[src/rtl/prog_freq_divider.sv]
// -----------------------------------------------------------------------------
// prog_freq_divider
//
// Runtime-programmable frequency divider. The counter runs 0..N-1, where N is
// the active divisor (div_act). A new divisor is captured into a shadow
// register by a load strobe and is only promoted to div_act at a wrap. This
// keeps every output period whole: a period never gets cut short or stretched
// part-way through.
//
// Output modes (mode is sampled on every enabled edge):
//   mode = 0 : toggle. fout inverts on each wrap, giving a 50% duty output
//              with a period of 2*div_act.
//   mode = 1 : pulse. fout is a one-cycle strobe in the cycle after tc,
//              repeating every div_act cycles.
//
// Ports:
//   clk      in   system clock, rising edge
//   reset    in   synchronous reset, active low
//   en       in   count enable; 0 freezes count, fout and div_act
//   mode     in   0 = toggle output, 1 = pulse output
//   load     in   one-cycle strobe; captures div_val (accepted regardless of en)
//   div_val  in   requested divisor; 0 and 1 are clamped to 2
//   count    out  current counter value
//   tc       out  terminal count, combinational: en & (count == div_act-1)
//   fout     out  divided output, registered
//   pend     out  registered; 1 while a loaded divisor waits for a wrap
// -----------------------------------------------------------------------------
module prog_freq_divider #(
    parameter int WIDTH       = 4,
    parameter int DEFAULT_DIV = 6
) (
    input  logic             clk,
    input  logic             reset,
    input  logic             en,
    input  logic             mode,
    input  logic             load,
    input  logic [WIDTH-1:0] div_val,
    output logic [WIDTH-1:0] count,
    output logic             tc,
    output logic             fout,
    output logic             pend
);

    localparam logic [WIDTH-1:0] RST_DIV = WIDTH'(DEFAULT_DIV);
    localparam logic [WIDTH-1:0] MIN_DIV = WIDTH'(2);

    logic [WIDTH-1:0] r_count;
    logic [WIDTH-1:0] r_div_act;
    logic [WIDTH-1:0] r_shadow;
    logic             r_fout;
    logic             r_pend;

    logic [WIDTH-1:0] w_div_clamped;
    logic             w_last;
    logic             w_wrap;

    // Divisors below 2 would make the counter degenerate (no toggle period,
    // or a wrap every cycle with no room for the pulse to fall), so they are
    // raised to 2 on capture.
    assign w_div_clamped = (div_val < MIN_DIV) ? MIN_DIV : div_val;

    // div_act is always >= 2, so div_act-1 never underflows.
    assign w_last = (r_count == (r_div_act - WIDTH'(1)));
    assign w_wrap = en & w_last;

    always_ff @(posedge clk) begin
        if (!reset) begin
            r_count   <= '0;
            r_div_act <= RST_DIV;
            r_shadow  <= RST_DIV;
            r_fout    <= 1'b0;
            r_pend    <= 1'b0;
        end else begin
            // The shadow follows load whether or not the counter is enabled;
            // the last load before a wrap wins.
            if (load) begin
                r_shadow <= w_div_clamped;
            end

            if (w_wrap) begin
                r_count <= '0;
                // A load landing exactly on the wrap bypasses the shadow so
                // the new divisor applies to the very next period.
                r_div_act <= load ? w_div_clamped : r_shadow;
                r_pend    <= 1'b0;
            end else begin
                if (en) begin
                    r_count <= r_count + WIDTH'(1);
                end
                if (load) begin
                    r_pend <= 1'b1;
                end
            end

            // fout only moves on enabled edges. In toggle mode it flips at a
            // wrap; in pulse mode it mirrors the wrap, which also clears a
            // leftover high level inherited from toggle mode.
            if (en) begin
                if (mode) begin
                    r_fout <= w_wrap;
                end else if (w_wrap) begin
                    r_fout <= ~r_fout;
                end
            end
        end
    end

    assign count = r_count;
    assign tc    = w_wrap;
    assign fout  = r_fout;
    assign pend  = r_pend;

endmodule
[config.mk]
export PLATFORM = ihp-sg13g2
export DESIGN_NAME = prog_freq_divider
export DESIGN_NICKNAME = d
export VERILOG_FILES = /design/src/rtl/prog_freq_divider.sv
export SDC_FILE = /design/constraint.sdc
export NUM_CORES = 1
export LEC_CHECK = 0
export BUFFER_PORTS_ARGS = -buffer_cell sg13g2_buf_2
export CORE_AREA = 25 25 88 91
export DETAILED_ROUTE_END_ITERATION = 8
export DIE_AREA = 0 0 113 116
export REMOVE_ABC_BUFFERS = 1
export SYNTH_ARGS = -nofsm -noshare
export SYNTH_HDL_FRONTEND = slang
export SYNTH_SLANG_ARGS = --single-unit
[constraint.sdc]
create_clock -name clk -period 1.19 [get_ports clk]
set_input_delay 0.0595 -clock clk [delete_from_list [all_inputs] [get_ports clk]]
set_output_delay 0.0595 -clock clk [all_outputs]
set_load 0.005 [all_outputs]
[ihp-sg13g2_excerpts/config.mk]
# From ihp-sg13g2/config.mk (excerpt)
# The design's config.mk overrides what is set with ?=.
export DONT_USE_CELLS += \
sg13g2_lgcp_1 \
sg13g2_sighold \
sg13g2_slgcp_1 \
sg13g2_dfrbp_2
export IO_PLACER_V ?= Metal2
export IO_PLACER_H ?= Metal3
export CORE_MARGIN ?= 17.5
export PLACE_DENSITY ?= 0.65
export MIN_ROUTING_LAYER    ?= Metal2
export MAX_ROUTING_LAYER    ?= Metal5
[ihp-sg13g2_excerpts/tech.lef]
# From ihp-sg13g2/lef/sg13g2_tech.lef (excerpt)
LAYER Metal1
  TYPE ROUTING ;
  DIRECTION HORIZONTAL ;
  PITCH 0.42 ;
  WIDTH 0.16 ;
END Metal1
LAYER Metal2
  TYPE ROUTING ;
  DIRECTION VERTICAL ;
  PITCH 0.48 ;
  WIDTH 0.20 ;
END Metal2
LAYER Metal3
  TYPE ROUTING ;
  DIRECTION HORIZONTAL ;
  PITCH 0.42 ;
  WIDTH 0.20 ;
END Metal3
LAYER Metal4
  TYPE ROUTING ;
  DIRECTION VERTICAL ;
  PITCH 0.48 ;
  WIDTH 0.20 ;
END Metal4
LAYER Metal5
  TYPE ROUTING ;
  DIRECTION HORIZONTAL ;
  PITCH 0.42 ;
  WIDTH 0.20 ;
END Metal5
# From ihp-sg13g2/lef/sg13g2_stdcell.lef (excerpt)
SITE CoreSite
  CLASS CORE ;
  SIZE 0.48 BY 3.78 ;
END CoreSite
[ihp-sg13g2_excerpts/setRC.tcl]
# From ihp-sg13g2/setRC.tcl (excerpt)
# kohm/um and pF/um, for estimates until the routed wires are extracted.
set_layer_rc -layer Metal2 -resistance 2.53519E-03 -capacitance 1.69121E-04
set_layer_rc -layer Metal3 -resistance 1.54329E-03 -capacitance 1.82832E-04
set_layer_rc -layer Metal4 -resistance 6.31424E-04 -capacitance 1.66454E-04
set_layer_rc -layer Metal5 -resistance 6.84051E-04 -capacitance 8.57431E-05
set_wire_rc -signal -resistance 2.07259E-03 -capacitance 1.73072E-04
set_wire_rc -clock -resistance 2.48603E-03 -capacitance 1.44812E-04
[ihp-sg13g2_excerpts/cells.lib]
/* Parts of the Liberty data used for synthesis and timing (excerpt, values as in the source).
   Cells: for some kinds of gate, the type with the most instances after synthesis of run 1. Some
   cells of the worst setup path after layout of run 1 are included. Delay tables are given for some
   arcs of that path, cut to the rows and columns near its slews and loads. Where several tables fit
   an arc's edges, the slowest sets its delay; tables that set no delay on this path are left out.
   Everything else is left out. */
/* ihp-sg13g2/lib/sg13g2_stdcell_typ_1p20V_25C.lib */
library (sg13g2_stdcell_typ_1p20V_25C) {
  delay_model : table_lookup;
  capacitive_load_unit (1,pf);
  leakage_power_unit : "1pW";
  time_unit : "1ns";
  voltage_unit : "1V";
  input_threshold_pct_fall : 50;
  input_threshold_pct_rise : 50;
  nom_temperature : 25;
  nom_voltage : 1.2;
  output_threshold_pct_fall : 50;
  output_threshold_pct_rise : 50;
  slew_lower_threshold_pct_fall : 20;
  slew_lower_threshold_pct_rise : 20;
  slew_upper_threshold_pct_fall : 80;
  slew_upper_threshold_pct_rise : 80;
  operating_conditions (sg13g2_stdcell_typ_1p20V_25C) {
    process : 1;
    temperature : 25;
    voltage : 1.2;
  }
  lu_table_template (TIMING_DELAY_7x7ds1) {
    variable_1 : input_net_transition;
    variable_2 : total_output_net_capacitance;
  }
  cell (sg13g2_a22oi_1) {
    area : 10.8486;
    pin (Y) {
      direction : "output";
      function : "!((A1*A2)+(B1*B2))";
      max_capacitance : 0.3;
      timing () {
        related_pin : "B2";
        timing_sense : negative_unate;
        timing_type : combinational;
        when : "(A1 * !A2)";
        cell_fall (TIMING_DELAY_7x7ds1) {
          index_1 ("0.0186, 0.0966, 0.174");
          index_2 ("0.001, 0.0234");
          values ( \
            "0.0346027, 0.128508", \
            "0.0598503, 0.170419", \
            "0.0741788, 0.206527" \
          );
        }
      }
    }
    pin (A1) {
      direction : "input";
      capacitance : 0.00310361;
    }
    pin (A2) {
      direction : "input";
      capacitance : 0.00309569;
    }
    pin (B1) {
      direction : "input";
      capacitance : 0.00303787;
    }
    pin (B2) {
      direction : "input";
      capacitance : 0.00301539;
    }
  }
  cell (sg13g2_and2_1) {
    area : 9.072;
    cell_leakage_power : 137.61;
    pin (X) {
      direction : "output";
      function : "(A*B)";
      max_capacitance : 0.3;
    }
    pin (A) {
      direction : "input";
      capacitance : 0.00254256;
    }
    pin (B) {
      direction : "input";
      capacitance : 0.00253612;
    }
  }
  cell (sg13g2_dfrbpq_1) {
    area : 48.9888;
    cell_leakage_power : 510.516;
    pin (Q) {
      direction : "output";
      function : "IQ";
      max_capacitance : 0.3;
    }
    pin (CLK) {
      direction : "input";
      capacitance : 0.00276968;
    }
    pin (D) {
      direction : "input";
      capacitance : 0.00141962;
    }
    pin (RESET_B) {
      direction : "input";
      capacitance : 0.00508666;
    }
    ff (IQ,IQN) {
      clear : "RESET_B'";
      clocked_on : "CLK";
      next_state : "D";
    }
  }
  cell (sg13g2_dfrbpq_2) {
    area : 50.8032;
    pin (Q) {
      direction : "output";
      function : "IQ";
      max_capacitance : 0.6;
      timing () {
        related_pin : "CLK";
        timing_sense : non_unate;
        timing_type : rising_edge;
        cell_rise (TIMING_DELAY_7x7ds1) {
          index_1 ("0.0186, 0.0966");
          index_2 ("0.001, 0.0468");
          values ( \
            "0.167479, 0.239245", \
            "0.205028, 0.276785" \
          );
        }
      }
    }
    pin (CLK) {
      direction : "input";
      capacitance : 0.00277906;
    }
    pin (D) {
      direction : "input";
      capacitance : 0.00142328;
    }
    pin (RESET_B) {
      direction : "input";
      capacitance : 0.00513072;
    }
    ff (IQ,IQN) {
      clear : "RESET_B'";
      clocked_on : "CLK";
      next_state : "D";
    }
  }
  cell (sg13g2_mux2_1) {
    area : 18.144;
    cell_leakage_power : 246.339;
    pin (X) {
      direction : "output";
      function : "(!S*A0)+(S*A1)";
      max_capacitance : 0.3;
      timing () {
        related_pin : "S";
        timing_sense : negative_unate;
        timing_type : combinational;
        when : "(A0 * !A1)";
        cell_fall (TIMING_DELAY_7x7ds1) {
          index_1 ("0.0186, 0.0966, 0.174");
          index_2 ("0.001, 0.0234");
          values ( \
            "0.138607, 0.204684", \
            "0.171992, 0.237997", \
            "0.193266, 0.259153" \
          );
        }
      }
    }
    pin (A0) {
      direction : "input";
      capacitance : 0.00278055;
    }
    pin (A1) {
      direction : "input";
      capacitance : 0.00288461;
    }
    pin (S) {
      direction : "input";
      capacitance : 0.00505031;
    }
  }
  cell (sg13g2_nor2_1) {
    area : 7.2576;
    cell_leakage_power : 82.9235;
    pin (Y) {
      direction : "output";
      function : "!(A+B)";
      max_capacitance : 0.3;
    }
    pin (A) {
      direction : "input";
      capacitance : 0.00304068;
    }
    pin (B) {
      direction : "input";
      capacitance : 0.00291906;
    }
  }
  cell (sg13g2_nor2_2) {
    area : 10.8864;
    pin (Y) {
      direction : "output";
      function : "!(A+B)";
      max_capacitance : 0.3;
      timing () {
        related_pin : "B";
        timing_sense : negative_unate;
        timing_type : combinational;
        cell_rise (TIMING_DELAY_7x7ds1) {
          index_1 ("0.0966, 0.174");
          index_2 ("0.001, 0.0234");
          values ( \
            "0.0515849, 0.133242", \
            "0.062146, 0.161613" \
          );
        }
      }
    }
    pin (A) {
      direction : "input";
      capacitance : 0.00580332;
    }
    pin (B) {
      direction : "input";
      capacitance : 0.00560432;
    }
  }
}
Cells and area after synthesis of run 1, for the excerpt's cell types
cells by type
  cell              count  total area (sq um)
  dfrbpq_1          14     685.8
  mux2_1            7      127.0
  nor2_1            6      43.5
  and2_1            5      45.4
  nor2_2            1      10.9
  a22oi_1           1      10.8
  other types (14)  36     348.4
  all cells         70     1,271.9

Worst setup path after layout of run 1, arc by arc
Loads are pin plus wire capacitance. Wire resistance can move a delay away from a plain table lookup.

start of the path
  kind = reg-to-reg
  clock arrival at the launching flip-flop = 0.1716 ns

arcs
  cell      arc     edges       input wire delay (ns)  slew at the input (ns)  load (pF)  arc delay (ns)
  dfrbpq_2  CLK->Q  rise->rise  0.0000                 0.0758                  0.0277     0.2368
  nor2b_1   B_N->Y  rise->rise  0.0002                 0.0675                  0.0121     0.1581
  mux2_1    A0->X   rise->rise  0.0001                 0.1194                  0.0037     0.1283
  a22oi_1   B2->Y   rise->fall  0.0000                 0.0360                  0.0113     0.0852
  nor2_2    B->Y    fall->rise  0.0001                 0.0974                  0.0210     0.1246
  buf_2     A->X    rise->rise  0.0001                 0.1110                  0.0122     0.1154
  mux2_1    S->X    rise->fall  0.0001                 0.0388                  0.0029     0.1530

at the end point
  arrival time = 1.1736 ns
  data required time = 1.2618 ns
  path slack = 0.0882 ns

==> results of run 1 <==
[kinds of logic after synthesis]
| logic type | Yosys count | share of synthesized area (%) |
|---|---|---|
| muxes | 7 | 9.99 |
| xor gates and xnor gates | 7 | 7.99 |
| and+or+nand+nor | 32 | 21.7 |
| AOI/OAI and AO/OA | 6 | 4.42 |
| DFF | 14 | 53.9 |
| other | 1 | 0.571 |
| buffers and inverters | 3 | 1.43 |
[worst paths after layout]
check	from	endpoint	slack (ns)
worst max register to register	count[1]	r_div_act[0]	0.09
worst max-delay path	count[1]	r_div_act[0]	0.09
worst min register to register	pend	pend	0.32
worst min-delay path	reset	r_shadow[3]	0.07
[worst register-to-register path, stage by stage (launching register included)]
cell	delay (ns)
dfrbpq_2	0.24
nor2b_1	0.16
mux2_1	0.13
a22oi_1	0.09
nor2_2	0.12
buf_2	0.12
mux2_1	0.15
[stage by stage]
step | power (mW) | worst slack (ns) | hold slack, ns
after floorplan | 0.684 | 0.187 | 0.140
after global placement | 0.712 | 0.141 | 0.265
after detailed placement | 0.714 | 0.0908 | 0.263
after CTS | 0.851 | 0.0146 | 0.0675
after global routing | 0.877 | 0.00306 | 0.0734
final | 0.849 | 0.0882 | 0.0746
[where the power goes]
part           total [mW]  internal [mW]  switching (mW)
sequential          0.643          0.634         0.00944
clock               0.145         0.0510          0.0936
combinational      0.0611         0.0298          0.0313
total               0.849          0.715           0.134
[cells in the mapped netlist]
cell type  number
dfrbpq_1       14
mux2_1          7
nor2_1          6
and2_1          5
nand2_1         5
nor2b_1         5
nand2b_1        4
o21ai_1         4
xor2_1          4
xnor2_1         3
inv_1           2
nand3_1         2
nor3_1          2
a21oi_1         1
a22oi_1         1
buf_1           1
nand4_1         1
nor2_2          1
nor4_1          1
tiehi           1
[registers in the layout (all words and copies together), names as in the netlist]
signal and flops:
r_div_act 4, pend 1, r_shadow 4, fout 1, count 4
[timing repair]
action | in CTS | in global routing
hold buffers | 0 | 0
resized for setup | 0 | 5
setup buffers | 0 | 5
endpoints found under the setup margin | 0 | 11
[cell type report]
type | count | area (um^2) | area share (%)
Tie cell | 14 | 102 | 6.39
Multi-Input combinational cell | 52 | 575 | 36.2
Timing Repair Buffer | 21 | 183 | 11.5
Inverter | 2 | 10.9 | 0.685
Sequential cell | 14 | 691 | 43.5
Clock buffer | 3 | 27.2 | 1.71
[layer usage]
metal,vias to the layer above,part of all wire [%],GRT usage [%]
Metal5,-,0,0
Metal4,0,0.27,0
Metal3,4,46,4.28
Metal2,234,54,5.41
Metal1,300,-,-
==> results_dict.tcl, run 1 <==
set metrics [dict create \
    cp_data_arrival_time_ns 1.17 \
    wl_per_cell_um 21.0 \
    finalHoldViolCount 0 \
    crit_type "flop to flop" \
    tightest_slew_ns 0.139 \
    setup_tns_ns 0 \
    grt-ovfl-total 0 \
    ios 16 \
    synth_area_um2 1270 \
    port_buffers 15 \
    critPathBufInv 1 \
    relSlewSlack_pct 94.4 \
    most-common-layout-cells "buf_2, tiehi, dfrbpq_1, mux2_1, nor2_1" \
    max_freq_mhz 908 \
    yosysUniqueCellTypes 20 \
    route.metal4.wl_um 6 \
    seq_area_frac_synth_pct 53.9 \
    synth_cells 70 \
    syn_avg_cell_area_um2 18.2 \
    grt_use_total_pct 2.40 \
    drv_fanout 0 \
    antenna_cells 0 \
    utilization_pct 39.6 \
    final-max-slew-violation-count 0 \
    final_cells 106 \
    fin_crit_sh_pct 92.6 \
    cp_slowest_stage_delay_ns 0.24 \
    dp.cells 98 \
    clk_latency_ns 0.17 \
    syn_to_final_growth_pct 25.0 \
    cp.depth 6 \
    cts_tree "built" \
    finalSetupViolCount 0 \
    clock-sinks 14 \
    taps 0 \
    drive_above_1_share_pct 24.5 \
    synth_top_area_share_pct 53.9 \
    final_common_cell "buf_2" \
    core_um2 4010 \
    holdCritPathClass "input pin to flop" \
    finClkSkew_ns 0.00311 \
    drv_cap 0 \
    numCtsBuffers 3 \
    route.detailed.drc 0 \
    status "finished, final reports clean" \
    start_kind "flop" \
    start_util_pct 31.7 \
    p_leak_nw 156 \
    drtIter0Drc 31 \
    worstHoldPathCells 2 \
    cp_cell_sequence "nor2b_1 -> mux2_1 -> a22oi_1 -> nor2_2 -> buf_2 -> mux2_1" \
    root_buffer "buf_2" \
    num_vias 538 \
    viasPerCell 5.08 \
    grt_max_degree 9 \
    fp-row-count 17 \
    fp.dieW_um 113 \
    ys_warn_count 1 \
    ctsLongestPathBuffers 2 \
    die-area_um2 13100 \
    crit_slowest_cell "dfrbpq_2" \
    routed_wl_um 2220 \
    end_kind "flop" \
    final_cell_area_um2 1590 \
    crit_fanout 6 \
    path_delay_family "simple AND/OR/NAND/NOR gates" \
    cp_common_cell "mux2_1" \
    rsz0062_at_grt "false" \
    die_height_um 116 \
    fin_crit_ns 1.10 \
    routed-wl-metal3_um 1030 \
    post_dp_cell_area_um2 1500 \
    p_per_area_nw_per_um2 534 \
    yosys.area.top_type "dfrbpq_1" \
    place.gp.congestion 0.546 \
    required_ns 1.26 \
    clkSlewWorstSetupHoldPaths_ns 0.08 \
    r2r_cells 6 \
    ys_top_cells_by_area "dfrbpq_1, mux2_1, xor2_1, and2_1, nor2b_1" \
    nNetsFinal 117 \
    synth-seq-cells 14 \
    grt_pass1_wl_um 3430 \
    hpwl_um 1800 \
    dr.pass1.iters 4 \
    antenna_found_initial 0 \
    ant_nets 0 \
    fillers 265 \
    htreeDepth 1 \
    grt_pass1_vias 560 \
    wl_metal2_um 1190 \
    peakVddDrop_mv 2.27 \
]
Power figures use the tool's default switching activity.
==> run 2, diff against run 1 <==
--- a/config.mk
+++ b/config.mk
@@ -9,6 +9,7 @@
 export CORE_AREA = 25 25 88 91
 export DETAILED_ROUTE_END_ITERATION = 8
 export DIE_AREA = 0 0 113 116
+export PLACE_DENSITY = 0.57
 export REMOVE_ABC_BUFFERS = 1
 export SYNTH_ARGS = -nofsm -noshare
 export SYNTH_HDL_FRONTEND = slang
==> results_dict.tcl, run 2 (synthesis results as in run 1) <==
set metrics [dict create \
    wl_per_cell_um 20.1 \
    p_per_area_nw_per_um2 540 \
    drv_fanout 0 \
    p_leak_nw 158 \
    cp_data_arrival_time_ns 1.14 \
    r2r_cells 6 \
    grt_max_degree 9 \
    fin_crit_sh_pct 90.6 \
    most-common-layout-cells "buf_2, tiehi, dfrbpq_1, mux2_1, nor2_1" \
    fp.dieW_um 113 \
    rsz0062_at_grt "false" \
    crit_fanout 6 \
    routed_wl_um 2050 \
    antenna_cells 0 \
    core_um2 4010 \
    die-area_um2 13100 \
    whs_ns 0.0652 \
    ios 16 \
    crit_type "flop to flop" \
    port_buffers 15 \
    grt_use_total_pct 2.35 \
    max_freq_mhz 927 \
    finalHoldViolCount 0 \
    numCtsBuffers 3 \
    setup_tns_ns 0 \
    worstHoldPathCells 2 \
    peakVddDrop_mv 2.16 \
    cts_tree "built" \
    htreeDepth 1 \
    finalSetupViolCount 0 \
    drv_cap 0 \
    place.gp.congestion 0.505 \
    ctsLongestPathBuffers 2 \
    root_buffer "buf_2" \
    multi_input_area_um2 561 \
    syn_to_final_growth_pct 22.3 \
    start_kind "flop" \
    nNetsFinal 113 \
    grt_pass1_wl_um 3380 \
    routed-wl-metal3_um 1120 \
    route.metal4.wl_um 2 \
    required_ns 1.25 \
    r2r_slack_ns 0.11 \
    grtUsagemetal3_pct 4.45 \
    antenna_found_initial 0 \
    final_common_cell "buf_2" \
    cp_slowest_stage_delay_ns 0.23 \
    grt_pass1_vias 567 \
    hpwl_um 1690 \
    min_from "reset" \
    clk_latency_ns 0.17 \
    reg2reg_from "count[1]" \
    fp-row-count 17 \
    end_kind "flop" \
    relSlewSlack_pct 89.8 \
    fillers 265 \
    finClkSkew_ns 0.00116 \
    crit_slowest_cell "dfrbpq_1" \
    holdCritPathClass "input pin to flop" \
    metal2_usage_pct 4.96 \
    taps 0 \
    grt.busiest_layer "Metal2" \
    utilization_pct 38.8 \
    start_util_pct 31.7 \
    cp_cell_sequence "nor2b_1 -> nor4_1 -> a22oi_1 -> nor2_2 -> buf_8 -> mux2_1" \
    seqCellArea_um2 688 \
    fin_crit_ns 1.08 \
    use_metal4_pct 0 \
    dr.pass1.iters 4 \
    wl_metal2_um 928 \
    power.total_mw 0.840 \
    route.detailed.drc 0 \
    holdBufCountCts 0 \
    die_height_um 116 \
    hold_end "r_shadow[3]" \
    viasPerCell 5.01 \
    tightest_slew_ns 0.257 \
    clkSlewWorstSetupHoldPaths_ns 0.07 \
    drive_above_1_share_pct 20.6 \
    final-max-slew-violation-count 0 \
    drtIter0Drc 25 \
    ant_nets 0 \
    num_vias 511 \
    grt-ovfl-total 0 \
    clock-sinks 14 \
    status "finished, final reports clean" \
    regToRegEndpoint "r_div_act[1]" \
]
## run 2: area by class of cell
| class | instances | area share [%] |
|---|---|---|
| sequential | 14 | 44.2 |
| multi-input combinational | 52 | 36.1 |
| timing repair buffer | 17 | 10.7 |
| tie | 14 | 6.53 |
| clock buffer | 3 | 1.75 |
| inverter | 2 | 0.700 |
## run 2: repair_timing
action                     4_1_cts  5_1_grt
setup buffers                    0        1
hold endpoints to repair         0        0
setup endpoints to repair        0        4
resized for setup                0        1
## run 2: critical path: cells and delay by family (launching register included)
family,cells,cell delay [ns]
compound gates,1,0.13
simple gates,3,0.36
mux,1,0.15
flops,1,0.23
buf+inv,1,0.11
## run 2: stage by stage
stage	cell area [um^2]	setup slack [ns]	cells
floorplan	1360	0.187	82
CTS	1530	0.0229	101
detailed placement	1500	0.109	98
global placement	1500	0.131	98
finish	1550	0.111	102
global route	1550	0.00535	102
## run 2: worst max-delay path by stage
stage	start	end	slack [ns]	depth (start not counted)
2_1_floorplan	count[1]	r_div_act[2]	0.19	5
3_3_place_gp	count[2]	r_div_act[1]	0.13	5
3_5_place_dp	count[2]	count[3]	0.11	5
4_1_cts	count[2]	tc	0.02	5
5_1_grt	count[1]	count[1]	0.005	5
6_report	count[1]	r_div_act[1]	0.11	6
## run 2: routing by layer
| layer | part of all wire (%) | vias to the layer above |
|---|---|---|
| Metal1 | - | 292 |
| Metal2 | 45 | 217 |
| Metal3 | 55 | 2 |
| Metal4 | 0.097 | 0 |
| Metal5 | 0 | - |
## run 2: report_power, final
group / internal (mW) / switching, mW / total [mW]
registers: 0.634 / 0.00877 / 0.643
logic: 0.0287 / 0.0296 / 0.0583
clock network: 0.0508 / 0.0886 / 0.140
